==> config.mk <==
export PLATFORM = ihp-sg13g2
export DESIGN_NAME = flag_branch_unit
export DESIGN_NICKNAME = d
export VERILOG_FILES = /design/src/rtl/flag_branch_unit.sv
export SDC_FILE = /design/constraint.sdc
export NUM_CORES = 1
export LEC_CHECK = 0
export ABC_AREA = 1
export BUFFER_PORTS_ARGS = -buffer_cell sg13g2_buf_1
export CORE_ASPECT_RATIO = 1.25
export CORE_MARGIN = 25
export CORE_UTILIZATION = 50
export CTS_BUF_LIST = sg13g2_buf_8
export CTS_CLUSTER_SIZE = 4
export DETAILED_ROUTE_END_ITERATION = 7
export PLACE_DENSITY = 0.81
export SLEW_MARGIN = 5
export SYNTH_ARGS = -nofsm -noshare
export SYNTH_HDL_FRONTEND = slang
export SYNTH_SLANG_ARGS = --single-unit
==> constraint.sdc <==
create_clock -name clk -period 1.5 [get_ports clk]
set_input_delay 0.3 -clock clk [delete_from_list [all_inputs] [get_ports clk]]
set_output_delay 0.3 -clock clk [all_outputs]
set_load 0.01 [all_outputs]
==> src/rtl/flag_branch_unit.sv <==
`default_nettype none
// ============================================================================
//  Module   : flag_branch_unit
//  Brief    : Architectural flag register {sf,zf,cf,vf,pf} fed by the ALU,
//             plus a one-entry registered valid/ready stage that resolves
//             conditional branches against those flags for the fetch stage.
//  Options  : define FLAG_SAVE_EN to add a 5-bit shadow flag register with
//             save/restore ports.
//  Revision : 1.0  initial release
// ============================================================================
module flag_branch_unit #(
  parameter int         ADDR_W    = 32,
  parameter logic [4:0] FLAGS_RST = 5'b0,
  parameter bit         FWD       = 1'b1
) (
  input  logic              clk,
  input  logic              rst,
  input  logic              i_alu_valid,
  input  logic              i_alu_flag_up,
  input  logic [4:0]        i_alu_flags,
  input  logic              i_br_valid,
  output logic              o_br_ready,
  input  logic [3:0]        i_br_cond,
  input  logic [ADDR_W-1:0] i_br_target,
  output logic              o_res_valid,
  input  logic              i_res_ready,
  output logic              o_res_taken,
  output logic [ADDR_W-1:0] o_res_target,
`ifdef FLAG_SAVE_EN
  input  logic              i_flag_save,
  input  logic              i_flag_restore,
`endif
  output logic [4:0]        o_flags_out
);

  // Output stage occupancy
  typedef enum logic {
    S_EMPTY = 1'b0,
    S_FULL  = 1'b1
  } state_t;

  state_t              r_state;
  state_t              w_state_nxt;
  logic [4:0]          r_flags;
  logic                r_res_taken;
  logic [ADDR_W-1:0]   r_res_target;
  logic                w_flag_wr;
  logic                w_fwd;
  logic                w_br_ready;
  logic                w_accept;
  logic                w_load;
  logic                w_taken;
  // Flags seen by condition evaluation, {sf,zf,cf,vf}; pf takes no part.
  logic [3:0]          w_eval;

  assign w_flag_wr = i_alu_valid & i_alu_flag_up;
  assign w_fwd     = FWD & w_flag_wr;

`ifdef FLAG_SAVE_EN
  logic [4:0] r_shadow;
  logic [4:0] w_sel_flags;

  // Save captures what a branch would have seen this cycle (forwarded or stored).
  assign w_sel_flags = w_fwd ? i_alu_flags : r_flags;
  // A restore overrides everything, so evaluation follows the shadow copy.
  assign w_eval      = i_flag_restore ? r_shadow[4:1] : w_sel_flags[4:1];

  // Flag register: restore beats an ALU write in the same cycle
  always_ff @(posedge clk or posedge rst) begin
    if (rst) begin
      r_flags <= FLAGS_RST;
    end else if (i_flag_restore) begin
      r_flags <= r_shadow;
    end else if (w_flag_wr) begin
      r_flags <= i_alu_flags;
    end
  end

  // Shadow register; save together with restore swaps the two copies
  always_ff @(posedge clk or posedge rst) begin
    if (rst) begin
      r_shadow <= FLAGS_RST;
    end else if (i_flag_save) begin
      r_shadow <= w_sel_flags;
    end
  end
`else
  assign w_eval = w_fwd ? i_alu_flags[4:1] : r_flags[4:1];

  // Flag register: load from the ALU when it writes flags, else hold
  always_ff @(posedge clk or posedge rst) begin
    if (rst) begin
      r_flags <= FLAGS_RST;
    end else if (w_flag_wr) begin
      r_flags <= i_alu_flags;
    end
  end
`endif

  // Condition decode; f = {sf,zf,cf,vf}
  function automatic logic f_cond(input logic [3:0] c, input logic [3:0] f);
    logic sf, zf, cf, vf;
    logic r;
    sf = f[3];
    zf = f[2];
    cf = f[1];
    vf = f[0];
    case (c)
      4'd0:    r = zf;
      4'd1:    r = ~zf;
      4'd2:    r = sf ^ vf;
      4'd3:    r = ~(sf ^ vf);
      4'd4:    r = zf | (sf ^ vf);
      4'd5:    r = ~zf & ~(sf ^ vf);
      4'd6:    r = cf;
      4'd7:    r = ~cf;
      4'd8:    r = sf;
      4'd9:    r = ~sf;
      4'd10:   r = vf;
      4'd11:   r = ~vf;
      4'd12:   r = ~cf & ~zf;
      4'd13:   r = cf | zf;
      4'd14:   r = 1'b1;
      default: r = 1'b0;
    endcase
    return r;
  endfunction

  assign w_taken    = f_cond(i_br_cond, w_eval);
  assign w_br_ready = (r_state == S_EMPTY) | i_res_ready;
  assign w_accept   = i_br_valid & w_br_ready;

  // Stage state register
  always_ff @(posedge clk or posedge rst) begin
    if (rst) begin
      r_state <= S_EMPTY;
    end else begin
      r_state <= w_state_nxt;
    end
  end

  // Next-state and payload-load decision
  always_comb begin
    w_state_nxt = r_state;
    w_load      = 1'b0;
    case (r_state)
      S_EMPTY: begin
        if (w_accept) begin
          w_state_nxt = S_FULL;
          w_load      = 1'b1;
        end
      end
      S_FULL: begin
        if (i_res_ready) begin
          if (w_accept) begin
            w_state_nxt = S_FULL;
            w_load      = 1'b1;
          end else begin
            w_state_nxt = S_EMPTY;
          end
        end
      end
      default: begin
        w_state_nxt = S_EMPTY;
      end
    endcase
  end

  // Resolution payload; holds its value once consumed
  always_ff @(posedge clk or posedge rst) begin
    if (rst) begin
      r_res_taken  <= 1'b0;
      r_res_target <= '0;
    end else if (w_load) begin
      r_res_taken  <= w_taken;
      r_res_target <= i_br_target;
    end
  end

  assign o_br_ready   = w_br_ready;
  assign o_res_valid  = (r_state == S_FULL);
  assign o_res_taken  = r_res_taken;
  assign o_res_target = r_res_target;
  assign o_flags_out  = r_flags;

endmodule
`default_nettype wire

==> After elaboration in Yosys (flattened, before gate mapping) <==
Cells that the tools add are included.
{ "totals": {"inputBits": 47, "ff_bits": 39} }
{ "classes": {"n_reduce_logical": 1, "eq_ne": 14, "n_bitwise": 14, "mux": 7} }
{ "op_table": {"columns": ["operator", "count"], "rows": [
  ["4-bit equality test, second input constant", 7],
  ["4-bit by 3-bit equality test with 1-bit output, second input constant", 4],
  ["1-bit one-hot mux with 15 select lines", 1],
  ["4-bit by 2-bit equality test with 1-bit output, second input constant", 2],
  ["1-bit NOT", 6],
  ["1-bit bitwise AND", 4],
  ["4-bit by 1-bit equality test with 1-bit output, second input constant", 1],
  ["4-bit zero test", 1],
  ["4-bit two-way mux", 1],
  ["1-bit one-hot mux with 2 select lines", 2],
  ["1-bit two-way mux", 3],
  ["1-bit OR", 3],
  ["1-bit bitwise XOR", 1]
]} }

==> Logic depth before layout (Yosys ltp) <==
Gate-level depths: netlist of the first run.
{ "logic_depth": {"depth_word": 6, "depth_mapped": 12, "ltp_nobuf": 11} }

==> Least setup slack after synthesis of the first run <==
Ideal clock, no wire load.
{ "synth_path": {"path_kind": "input port to flip-flop", "from": "input i_alu_flag_up", "to": "register r_res_taken, in the netlist o_res_taken", "setup_ns": 0.118, "path_slack_ns": 0.422, "arrival_ns": 0.960, "cell_stages": 12, "path_cell_list": "buf_8 -> nand2_2 -> nand2_2 -> nand2_2 -> nand2_1 -> nor2b_1 -> nor2_2 -> nand2_1 -> nor2_2 -> nand3_1 -> nor2_2 -> nor2b_2"} }
{ "synth_via": {"elab_chain_cells": 6, "word_cells_on_any_way": 13} }
{ "synth_lines": {"columns": ["element", "line", "text"], "rows": [
  ["from (decl)", "19", "input logic i_alu_flag_up,"],
  ["1-bit bitwise AND (*)", "56", "assign w_flag_wr = i_alu_valid & i_alu_flag_up;"],
  ["4-bit two-way mux (*)", "88", "assign w_eval = w_fwd ? i_alu_flags[4:1] : r_flags[4:1];"],
  ["1-bit bitwise XOR", null, null],
  ["1-bit NOT", "112, 114", null],
  ["1-bit bitwise AND", "114", "4'd5: r = ~zf & ~(sf ^ vf);"],
  ["1-bit one-hot mux with 15 select lines (*)", "108", "case (c)"],
  ["to (signal assigned)", "175", "r_res_taken <= w_taken;"],
  ["to (decl)", "45", "logic r_res_taken;"]
]} }
Mark *: on every way between the ends. The rest lies on a longest branch, timed or not.
A chain may end at the register's enable or synchronous reset.

==> Final worst setup path of the first run <==
Same ends and word-level chain as after synthesis.

==> flow_summary.json, run 1 <==
{
  "hp-class": "flip-flop to flip-flop",
  "synth.distinct_cells": 20,
  "drt_iter0_drc": 55,
  "die-area_um2": 17300,
  "cap_violations": 0,
  "cts_resized": 0,
  "cellLeakagePower_nw": 157,
  "drive_above_1_share_pct": 11.5,
  "routabilityCongestion": 0.543,
  "overflow": 0,
  "power.internal_mw": 2.18,
  "power_frac_clock_pct": 26.2,
  "slew-limit-headroom_pct": 90.2,
  "num_io_pins": 87,
  "taps": 0,
  "netSwitchingPower_mw": 0.485,
  "hpwlAfterDp_um": 6010,
  "switching_share_pct": 18.2,
  "cts_tree": "built",
  "die_x_um": 123,
  "rows": 23,
  "synthFlopType": "dfrbpq_1",
  "final_util_pct": 66.2,
  "nets": 308,
  "synth_top_cell_by_area": "dfrbpq_1",
  "endpoint_kind": "flip-flop",
  "multi_input_area_um2": 1240,
  "wl_metal3_um": 3160,
  "cts_setup_buffers": 0,
  "fillers": 316,
  "ctsHoldBuffers": 0,
  "antenna_found_initial": 0,
  "cts.path.max_buffers": 2,
  "numClockSinks": 39,
  "wl_metal2_um": 3990,
  "instances_no_fill": 260,
  "drt_first_pass_iters": 4,
  "syn_nets": 206,
  "route.antenna.remaining_nets": 0,
  "drc": 0,
  "area_growth_pct": 25.7,
  "ir_worst_vdd_v": 0.00513,
  "stdcell_area_um2": 4150,
  "finalHoldViolations": 0,
  "ys_ff_latch": 39,
  "post_dp_cell_area_um2": 3930,
  "slowest_stage": "nand2_2",
  "cts.htree.levels": 3,
  "die_h_um": 141,
  "worstMarginPinSlew_ns": 0.245,
  "wl_um": 7180,
  "critPathKind": "input port to flip-flop",
  "syn_avg_cell_area_um2": 20.7,
  "max_stage_delay_ns": 0.17,
  "final_cell_mix": "buf_1, dfrbpq_1, mux2_1",
  "synth_cells": 159,
  "grt_util_all_layers_pct": 5.83,
  "crit_required_ns": 1.55,
  "period_share_pct": 75.3,
  "start_kind": "input port",
  "drv_fanout": 0,
  "seq_area_frac_synth_pct": 57.9,
  "finalMaxSlewViolations": 0,
  "path_cells": "buf_1, nand2_2, nand2b_1, nand2_1, nand2_1, nand3_1, nand3_1, nand2_2, nor2_2, nor2_2, nor2b_2",
  "setup_viol": 0,
  "numPortBuffers": 86,
  "insertion_delay_ns": 0.17,
  "ys_top_cells_by_area": "dfrbpq_1, mux2_1, nand2_1, nand2_2, nand3_1",
  "dp_cells": 250,
  "cts_root_buf": "buf_8",
  "pwr_density_cell_nw_per_um2": 644,
  "hold-worst-slack_ns": 0.313,
  "cp.arrival_ns": 1.18,
  "wl_metal4_um": 27,
  "finalCriticalPeriod_ns": 1.13,
  "antenna-diode-count": 0,
  "path_clk_slew_ns": 0.03,
  "skew_ns": 0.00110,
  "grt_max_degree": 9,
  "ff_latch_area_um2": 1910,
  "seqPwrFrac_pct": 60.2,
  "setup_tns_ns": 0,
  "status": "finished, final reports clean",
  "pwr-share-comb_pct": 13.6,
  "numCtsBuffers": 9,
  "final_common_cell": "buf_1",
  "coreArea_um2": 6260,
  "routedWlPerCell_um": 27.6,
  "grt_pass1_wl_um": 10800,
  "detailroute.via_count": 1360,
  "worst-path-max-fanout": 8,
  "start_util_pct": 52.7,
  "netlist_area_um2": 3300,
  "grt_pass1_vias": 1513,
  "fmax_mhz": 886,
  "vias_per_cell": 5.23,
  "yosysTopAreaCellShare_pct": 57.9,
  "rsz0062_at_grt": "no",
  "synth_warnings": 1
}
[critical path, delay by kind of cell]
kind | cells | cell delay [ns]
and+or+nand+nor | 10 | 0.73
buffers and inverters | 1 | 0.14
[kinds of logic (layout without fill, tap and decap cells)]
kind of cell    count (synthesis)  count (layout)  synth area share (%)
simple gates                   69              69                  18.6
flops                          39              39                  57.9
mux                            33              33                  18.2
buf+inv                        15             116                  4.46
compound gates                  3               3                 0.825
[synth_stat cells (2+ instances only)]
cell type and count:
nor2_1 6, nand2_2 11, nand3_1 12, nor2_2 4, dfrbpq_1 39, mux2_1 32
nand2_1 25, a21oi_1 2, inv_1 9, nand3b_1 2, nand2b_1 6, buf_1 3
[sequential cells by signal, summed over array words and instances (netlist names)]
| signal | flops |
|---|---|
| o_res_valid | 1 |
| o_res_target | 32 |
| o_flags_out | 5 |
| o_res_taken | 1 |
[cell type report]
class / count / area share, %
Clock buffer: 9 / 5.12
Inverter: 10 / 1.36
Clock inverter: 1 / 0.131
Timing Repair Buffer: 96 / 17.4
Sequential cell: 39 / 46.1
Multi-Input combinational cell: 105 / 29.9
[worst paths after layout]
path,start,end,slack (ns),cells past startpoint
setup / recovery,i_alu_flag_up,o_res_taken$_DFFE_PP0P_,0.37,11
hold / removal,o_res_target[13]$_DFFE_PP0P_,o_res_target[13]$_DFFE_PP0P_,0.31,1
setup reg to reg,o_res_valid$_DFF_PP0_,o_res_taken$_DFFE_PP0P_,0.48,9
hold reg to reg,o_res_target[13]$_DFFE_PP0P_,o_res_target[13]$_DFFE_PP0P_,0.31,1
max in group asynchronous,rst,o_res_target[10]$_DFFE_PP0P_,0.71,4
min in group asynchronous,rst,o_res_target[28]$_DFFE_PP0P_,0.41,2
[power groups by stage]
stage	registers, mW	clock network (mW)	logic, mW
6_report	1.61	0.699	0.362
5_1_grt	1.62	0.759	0.403
4_1_cts	1.61	0.712	0.373
2_1_floorplan	1.65	0	0.183
3_3_place_gp	1.61	0	0.364
3_5_place_dp	1.62	0	0.370
[metal layers]
layer	vias up	track usage (%)	share of wire, %
Metal1	760	-	-
Metal5	-	0	0
Metal3	7	9.22	44
Metal4	0	0	0.38
Metal2	593	14.8	56
[per-stage QoR]
step / total power [mW] / setup slack, ns
detailed placement: 1.99 / 0.194
global placement: 1.98 / 0.231
global route: 2.78 / 0.300
CTS: 2.70 / 0.380
floorplan: 1.83 / 0.313
finish: 2.67 / 0.371
Note: power is estimated with default switching activity, not from simulation.
==> run 2, diff against run 1 <==
- ABC_AREA: 1 -> 0
- CORE_UTILIZATION: 50 -> 48
- PLACE_DENSITY: 0.81 -> 0.79
- clock period: 1.5 -> 1.1 ns (I/O delays scaled with it)
==> flow_summary.json, run 2 <==
{
  "skew_ns": 0.000762,
  "die_x_um": 121,
  "taps": 0,
  "ctsHoldBuffers": 0,
  "cellLeakagePower_nw": 159,
  "grt_pass1_wl_um": 10400,
  "cap_violations": 0,
  "ir_worst_vdd_v": 0.00371,
  "final_common_cell": "buf_1",
  "numPortBuffers": 86,
  "cts_root_buf": "buf_8",
  "coreArea_um2": 6130,
  "drive_above_1_share_pct": 10.6,
  "startpoint": "o_flags_out[4]$_DFFE_PP0P_",
  "drc": 0,
  "synthFlopType": "dfrbpq_1",
  "cp.arrival_ns": 1.06,
  "grt_util_all_layers_pct": 5.99,
  "power_frac_clock_pct": 25.7,
  "netSwitchingPower_mw": 0.652,
  "insertion_delay_ns": 0.17,
  "dp_cells": 216,
  "worstMarginPinSlew_ns": 0.224,
  "endpoint_kind": "flip-flop",
  "grt_max_degree": 9,
  "rsz0062_at_grt": "no",
  "netlist_area_um2": 3050,
  "drt_first_pass_iters": 4,
  "pwr-share-comb_pct": 14.0,
  "pwr_density_cell_nw_per_um2": 909,
  "die_h_um": 139,
  "synth.most_common_cell": "dfrbpq_1",
  "synth_top_cell_by_area": "dfrbpq_1",
  "worst-path-max-fanout": 4,
  "synth.distinct_cells": 24,
  "path_clk_slew_ns": 0.03,
  "wl_um": 7180,
  "drt_iter0_drc": 48,
  "routedWlPerCell_um": 31.8,
  "rows": 23,
  "cts.path.max_buffers": 2,
  "syn_nets": 162,
  "routabilityCongestion": 0.583,
  "overflow": 0,
  "max_stage_delay_ns": 0.21,
  "min-delay-start": "i_br_valid",
  "hold-worst-slack_ns": 0.233,
  "hpwlAfterDp_um": 6250,
  "finalCriticalPeriod_ns": 1.02,
  "r2r_start": "o_flags_out[4]$_DFFE_PP0P_",
  "start_util_pct": 49.7,
  "ys_top_cells_by_area": "dfrbpq_1, mux2_1, mux2_2, xor2_1, nor3_1",
  "drv_fanout": 0,
  "synth_cells": 115,
  "numCtsBuffers": 9,
  "instances_no_fill": 226,
  "ys_ff_latch": 39,
  "antenna_found_initial": 0,
  "cts_tree": "built",
  "seqPwrFrac_pct": 60.3,
  "fin_ws_ns": 0.0774,
  "switching_share_pct": 17.8,
  "hp-class": "input port to flip-flop",
  "antenna-diode-count": 0,
  "route.antenna.remaining_nets": 0,
  "cts_resized": 0,
  "power.internal_mw": 3.02,
  "numClockSinks": 39,
  "synth_warnings": 1,
  "slowest_stage": "dfrbpq_1",
  "start_kind": "flip-flop",
  "slew-limit-headroom_pct": 91.1,
  "setup_tns_ns": 0,
  "die-area_um2": 16900,
  "place_ws_ns": -0.0676,
  "path_cells": "xor2_1, mux2_1, mux2_1, xor2_1, a22oi_1, a22oi_1",
  "area_growth_pct": 32.2,
  "grt_pass1_vias": 1327,
  "vias_per_cell": 5.33,
  "finalMaxSlewViolations": 0,
  "cts_setup_buffers": 0,
  "period_share_pct": 93.0,
  "status": "finished, final reports clean",
  "nets": 274,
  "num_io_pins": 87,
  "fmax_mhz": 978,
  "setup_viol": 0,
  "crit_required_ns": 1.14,
  "critPathKind": "flip-flop to flip-flop",
  "yosysTopAreaCellShare_pct": 62.6,
  "finalHoldViolations": 0,
  "seq_area_frac_synth_pct": 62.6,
  "detailroute.via_count": 1204,
  "synthTopCellsByCount": "dfrbpq_1, mux2_1, mux2_2, nor3_1, xor2_1",
  "largest_reg_flops": 32,
  "cts.htree.levels": 3,
  "fillers": 294,
  "final_cell_mix": "buf_1, dfrbpq_1, mux2_1",
  "syn_avg_cell_area_um2": 26.5
}
-- run 2: cell types whose count changed after synthesis, sizes merged, moves of 2 or more --
cell    delta
nand2     -34
inv        -7
mux2       +6
xor2       +5
nor3       +5
nand2b     -5
and2       +2
a21oi      -2
a22oi      +2
nand3     -12
nor2       -8
-- run 2: area by class of cell --
cell class / count / area [µm²] / share of cell area (%)
multi-input combinational: 68 / 1070 / 26.4
timing repair buffer: 106 / 822 / 20.4
inverter: 3 / 18.1 / 0.450
clock inverter: 1 / 5.44 / 0.135
clock buffer: 9 / 212 / 5.26
sequential: 39 / 1910 / 47.4
-- run 2: cells by family (layout without fill, tap and decap cells) --
group | Yosys count | in the layout | synth area share [%]
XOR/XNOR | 6 | 6 | 2.85
multiplexers | 40 | 40 | 24.7
AO/OA/AOI/OAI | 5 | 5 | 1.90
buffers and inverters | 8 | 119 | 2.73
flip-flops | 39 | 39 | 62.6
AND/OR/NAND/NOR | 17 | 17 | 5.17
-- run 2: metrics by stage --
step | cell area [µm²] | total power, mW | util, %
finish | 4040 | 3.67 | 65.8
global route | 4040 | 3.82 | 65.8
CTS | 4030 | 3.70 | 65.6
detailed placement | 3810 | 2.75 | 62.1
global placement | 3810 | 2.72 | 62.1
floorplan | 3050 | 2.49 | -
-- run 2: path summary, 6_finish.rpt --
| kind | endpoint | slack [ns] | depth (start not counted) |
|---|---|---|---|
| setup / recovery | o_res_taken$_DFFE_PP0P_ | 0.08 | 6 |
| hold / removal | o_res_valid$_DFF_PP0_ | 0.23 | 2 |
| setup reg to reg | o_res_taken$_DFFE_PP0P_ | 0.08 | 6 |
| hold reg to reg | o_res_taken$_DFFE_PP0P_ | 0.30 | 2 |
| max in group asynchronous | o_flags_out[2]$_DFFE_PP0P_ | 0.51 | 3 |
| min in group asynchronous | o_res_target[30]$_DFFE_PP0P_ | 0.30 | 2 |
-- run 2: per-layer routing --
layer | global-route usage [%] | share of wire (%) | routed length, µm
Metal4 | 0 | 0.31 | 22
Metal5 | 0 | 0 | 0
Metal2 | 16.0 | 57 | 4090
Metal3 | 8.69 | 43 | 3060
-- run 2: critical path: cells and delay by family, from the launching register on --
kind | cells | cell delay (ns)
flops | 1 | 0.21
xor+xnor | 2 | 0.28
mux | 2 | 0.25
compound gates | 2 | 0.16
-- run 2: power by group through the flow --
stage                     combinational, mW  sequential [mW]  clock, mW
final                                 0.515             2.21      0.941
after global routing                  0.564             2.23       1.02
after CTS                             0.525             2.21      0.963
after detailed placement              0.522             2.22          0
after global placement                0.507             2.21          0
after floorplan                       0.239             2.25          0
==> run 3, diff against run 2 <==
- PLACE_DENSITY: 0.79 -> 0.85
==> flow_summary.json, run 3 (synthesized netlist as in run 2, its figures left out) <==
{
  "cap_violations": 0,
  "endpoint_kind": "flip-flop",
  "num_io_pins": 87,
  "cts_setup_buffers": 0,
  "routabilityCongestion": 0.577,
  "r2r_slack_ns": 0.08,
  "setup_viol": 0,
  "total_power_mw": 3.66,
  "hpwlAfterDp_um": 5860,
  "fin_ws_ns": 0.0747,
  "area_growth_pct": 32.0,
  "post_dp_cell_area_um2": 3800,
  "hp-class": "input port to flip-flop",
  "coreArea_um2": 6130,
  "numClockSinks": 39,
  "die-area_um2": 16900,
  "start_util_pct": 49.7,
  "final_cell_mix": "buf_1, dfrbpq_1, mux2_1",
  "finalCriticalPeriod_ns": 1.03,
  "stdcell_area_um2": 4030,
  "path_clk_slew_ns": 0.03,
  "crit_path_end": "o_res_taken$_DFFE_PP0P_",
  "route.antenna.remaining_nets": 0,
  "rows": 23,
  "place_ws_ns": -0.0747,
  "insertion_delay_ns": 0.17,
  "largest_reg_flops": 32,
  "crit_required_ns": 1.14,
  "crit_cells": 7,
  "antenna-diode-count": 0,
  "switching_share_pct": 17.7,
  "fmax_mhz": 975,
  "ctsHoldBuffers": 0,
  "netSwitchingPower_mw": 0.647,
  "grt_pass1_wl_um": 9780,
  "cts_root_buf": "buf_8",
  "pwr-share-comb_pct": 13.9,
  "pwr_density_cell_nw_per_um2": 909,
  "drt_iter0_drc": 50,
  "grt_pass1_vias": 1254,
  "die_h_um": 139,
  "status": "finished, final reports clean",
  "dp_cells": 215,
  "grt_util_all_layers_pct": 5.68,
  "slew-limit-headroom_pct": 90.8,
  "taps": 0,
  "cts_tree": "built",
  "numPortBuffers": 86,
  "critPathKind": "input port to flip-flop",
  "fillers": 289,
  "nets": 273,
  "instances_no_fill": 225,
  "max_stage_delay_ns": 0.19,
  "wl_metal4_um": 112,
  "numCtsBuffers": 9,
  "drv_fanout": 0,
  "r2r_start": "o_flags_out[1]$_DFFE_PP0P_",
  "slowest_stage": "mux2_2",
  "path_buf_inv": 1,
  "antenna_found_initial": 0,
  "final_common_cell": "buf_1",
  "wl_um": 6790,
  "reg2reg_to": "o_res_taken$_DFFE_PP0P_",
  "crit_family": "compound AO/OA/AOI/OAI gates",
  "period_share_pct": 93.2,
  "startpoint": "i_alu_flag_up",
  "final_util_pct": 65.7,
  "detailroute.via_count": 1163,
  "cellLeakagePower_nw": 162,
  "wl_metal2_um": 4200,
  "start_kind": "input port",
  "grt_max_degree": 9,
  "min-delay-start": "i_br_target[15]",
  "drive_above_1_share_pct": 10.7,
  "cts_resized": 0,
  "die_x_um": 121,
  "ir_worst_vdd_v": 0.00665,
  "worst-path-max-fanout": 4,
  "seqPwrFrac_pct": 60.3,
  "wl_metal3_um": 2470,
  "drt_first_pass_iters": 4,
  "vias_per_cell": 5.17,
  "power.internal_mw": 3.01,
  "rr_worst_depth": 6,
  "drc": 0,
  "path_cells": "buf_1, and2_2, mux2_2, xor2_1, a21o_1, a221oi_1, a22oi_1",
  "routedWlPerCell_um": 30.2,
  "cts.path.max_buffers": 2,
  "cp.arrival_ns": 1.07,
  "skew_ns": 0.00191,
  "finalMaxSlewViolations": 0,
  "power_frac_clock_pct": 25.8,
  "cts.htree.levels": 3,
  "overflow": 0,
  "finalHoldViolations": 0,
  "worstMarginPinSlew_ns": 0.231
}
[run 3: changes by cell type in the layout (fill, tap and decap cells not counted), sizes merged]
cell,delta
buf,-1
[run 3: final cells by class]
class / count / area, µm² / share of cell area [%]
sequential: 39 / 1910 / 47.4
multi-input combinational: 68 / 1070 / 26.4
timing repair buffer: 105 / 816 / 20.3
clock buffer: 9 / 212 / 5.27
inverter: 3 / 18.1 / 0.450
clock inverter: 1 / 5.44 / 0.135
[run 3: worst min path at each step]
stage	end	slack, ns	depth (start not counted)
after CTS	o_res_target[14]$_DFFE_PP0P_	0.24	2
after global routing	o_res_target[15]$_DFFE_PP0P_	0.23	2
after detailed placement	o_res_taken$_DFFE_PP0P_	0.29	2
final	o_res_target[15]$_DFFE_PP0P_	0.24	2
after global placement	o_res_taken$_DFFE_PP0P_	0.29	2
after floorplan	o_res_taken$_DFFE_PP0P_	0.30	2
[run 3: through the flow]
step                      TNS [ns]  hold WS [ns]
final                            0         0.242
after global routing      -0.00581         0.235
after CTS                        0         0.235
after detailed placement   -0.0747         0.293
after global placement     -0.0334         0.292
after floorplan           -0.00187         0.300
[run 3: power by group through the flow]
stage	clock, mW	sequential (mW)	combinational [mW]
floorplan	0	2.25	0.239
global placement	0	2.21	0.506
detailed placement	0	2.22	0.513
CTS	0.963	2.21	0.517
global route	1.02	2.23	0.560
finish	0.945	2.21	0.509
[run 3: metal layers]
metal   share of wire, %  global-route usage [%]  up-vias
Metal5                 0                       0        -
Metal1                 -                       -      665
Metal2                62                    16.7      488
Metal3                36                    7.01       10
Metal4               1.7                       0        0
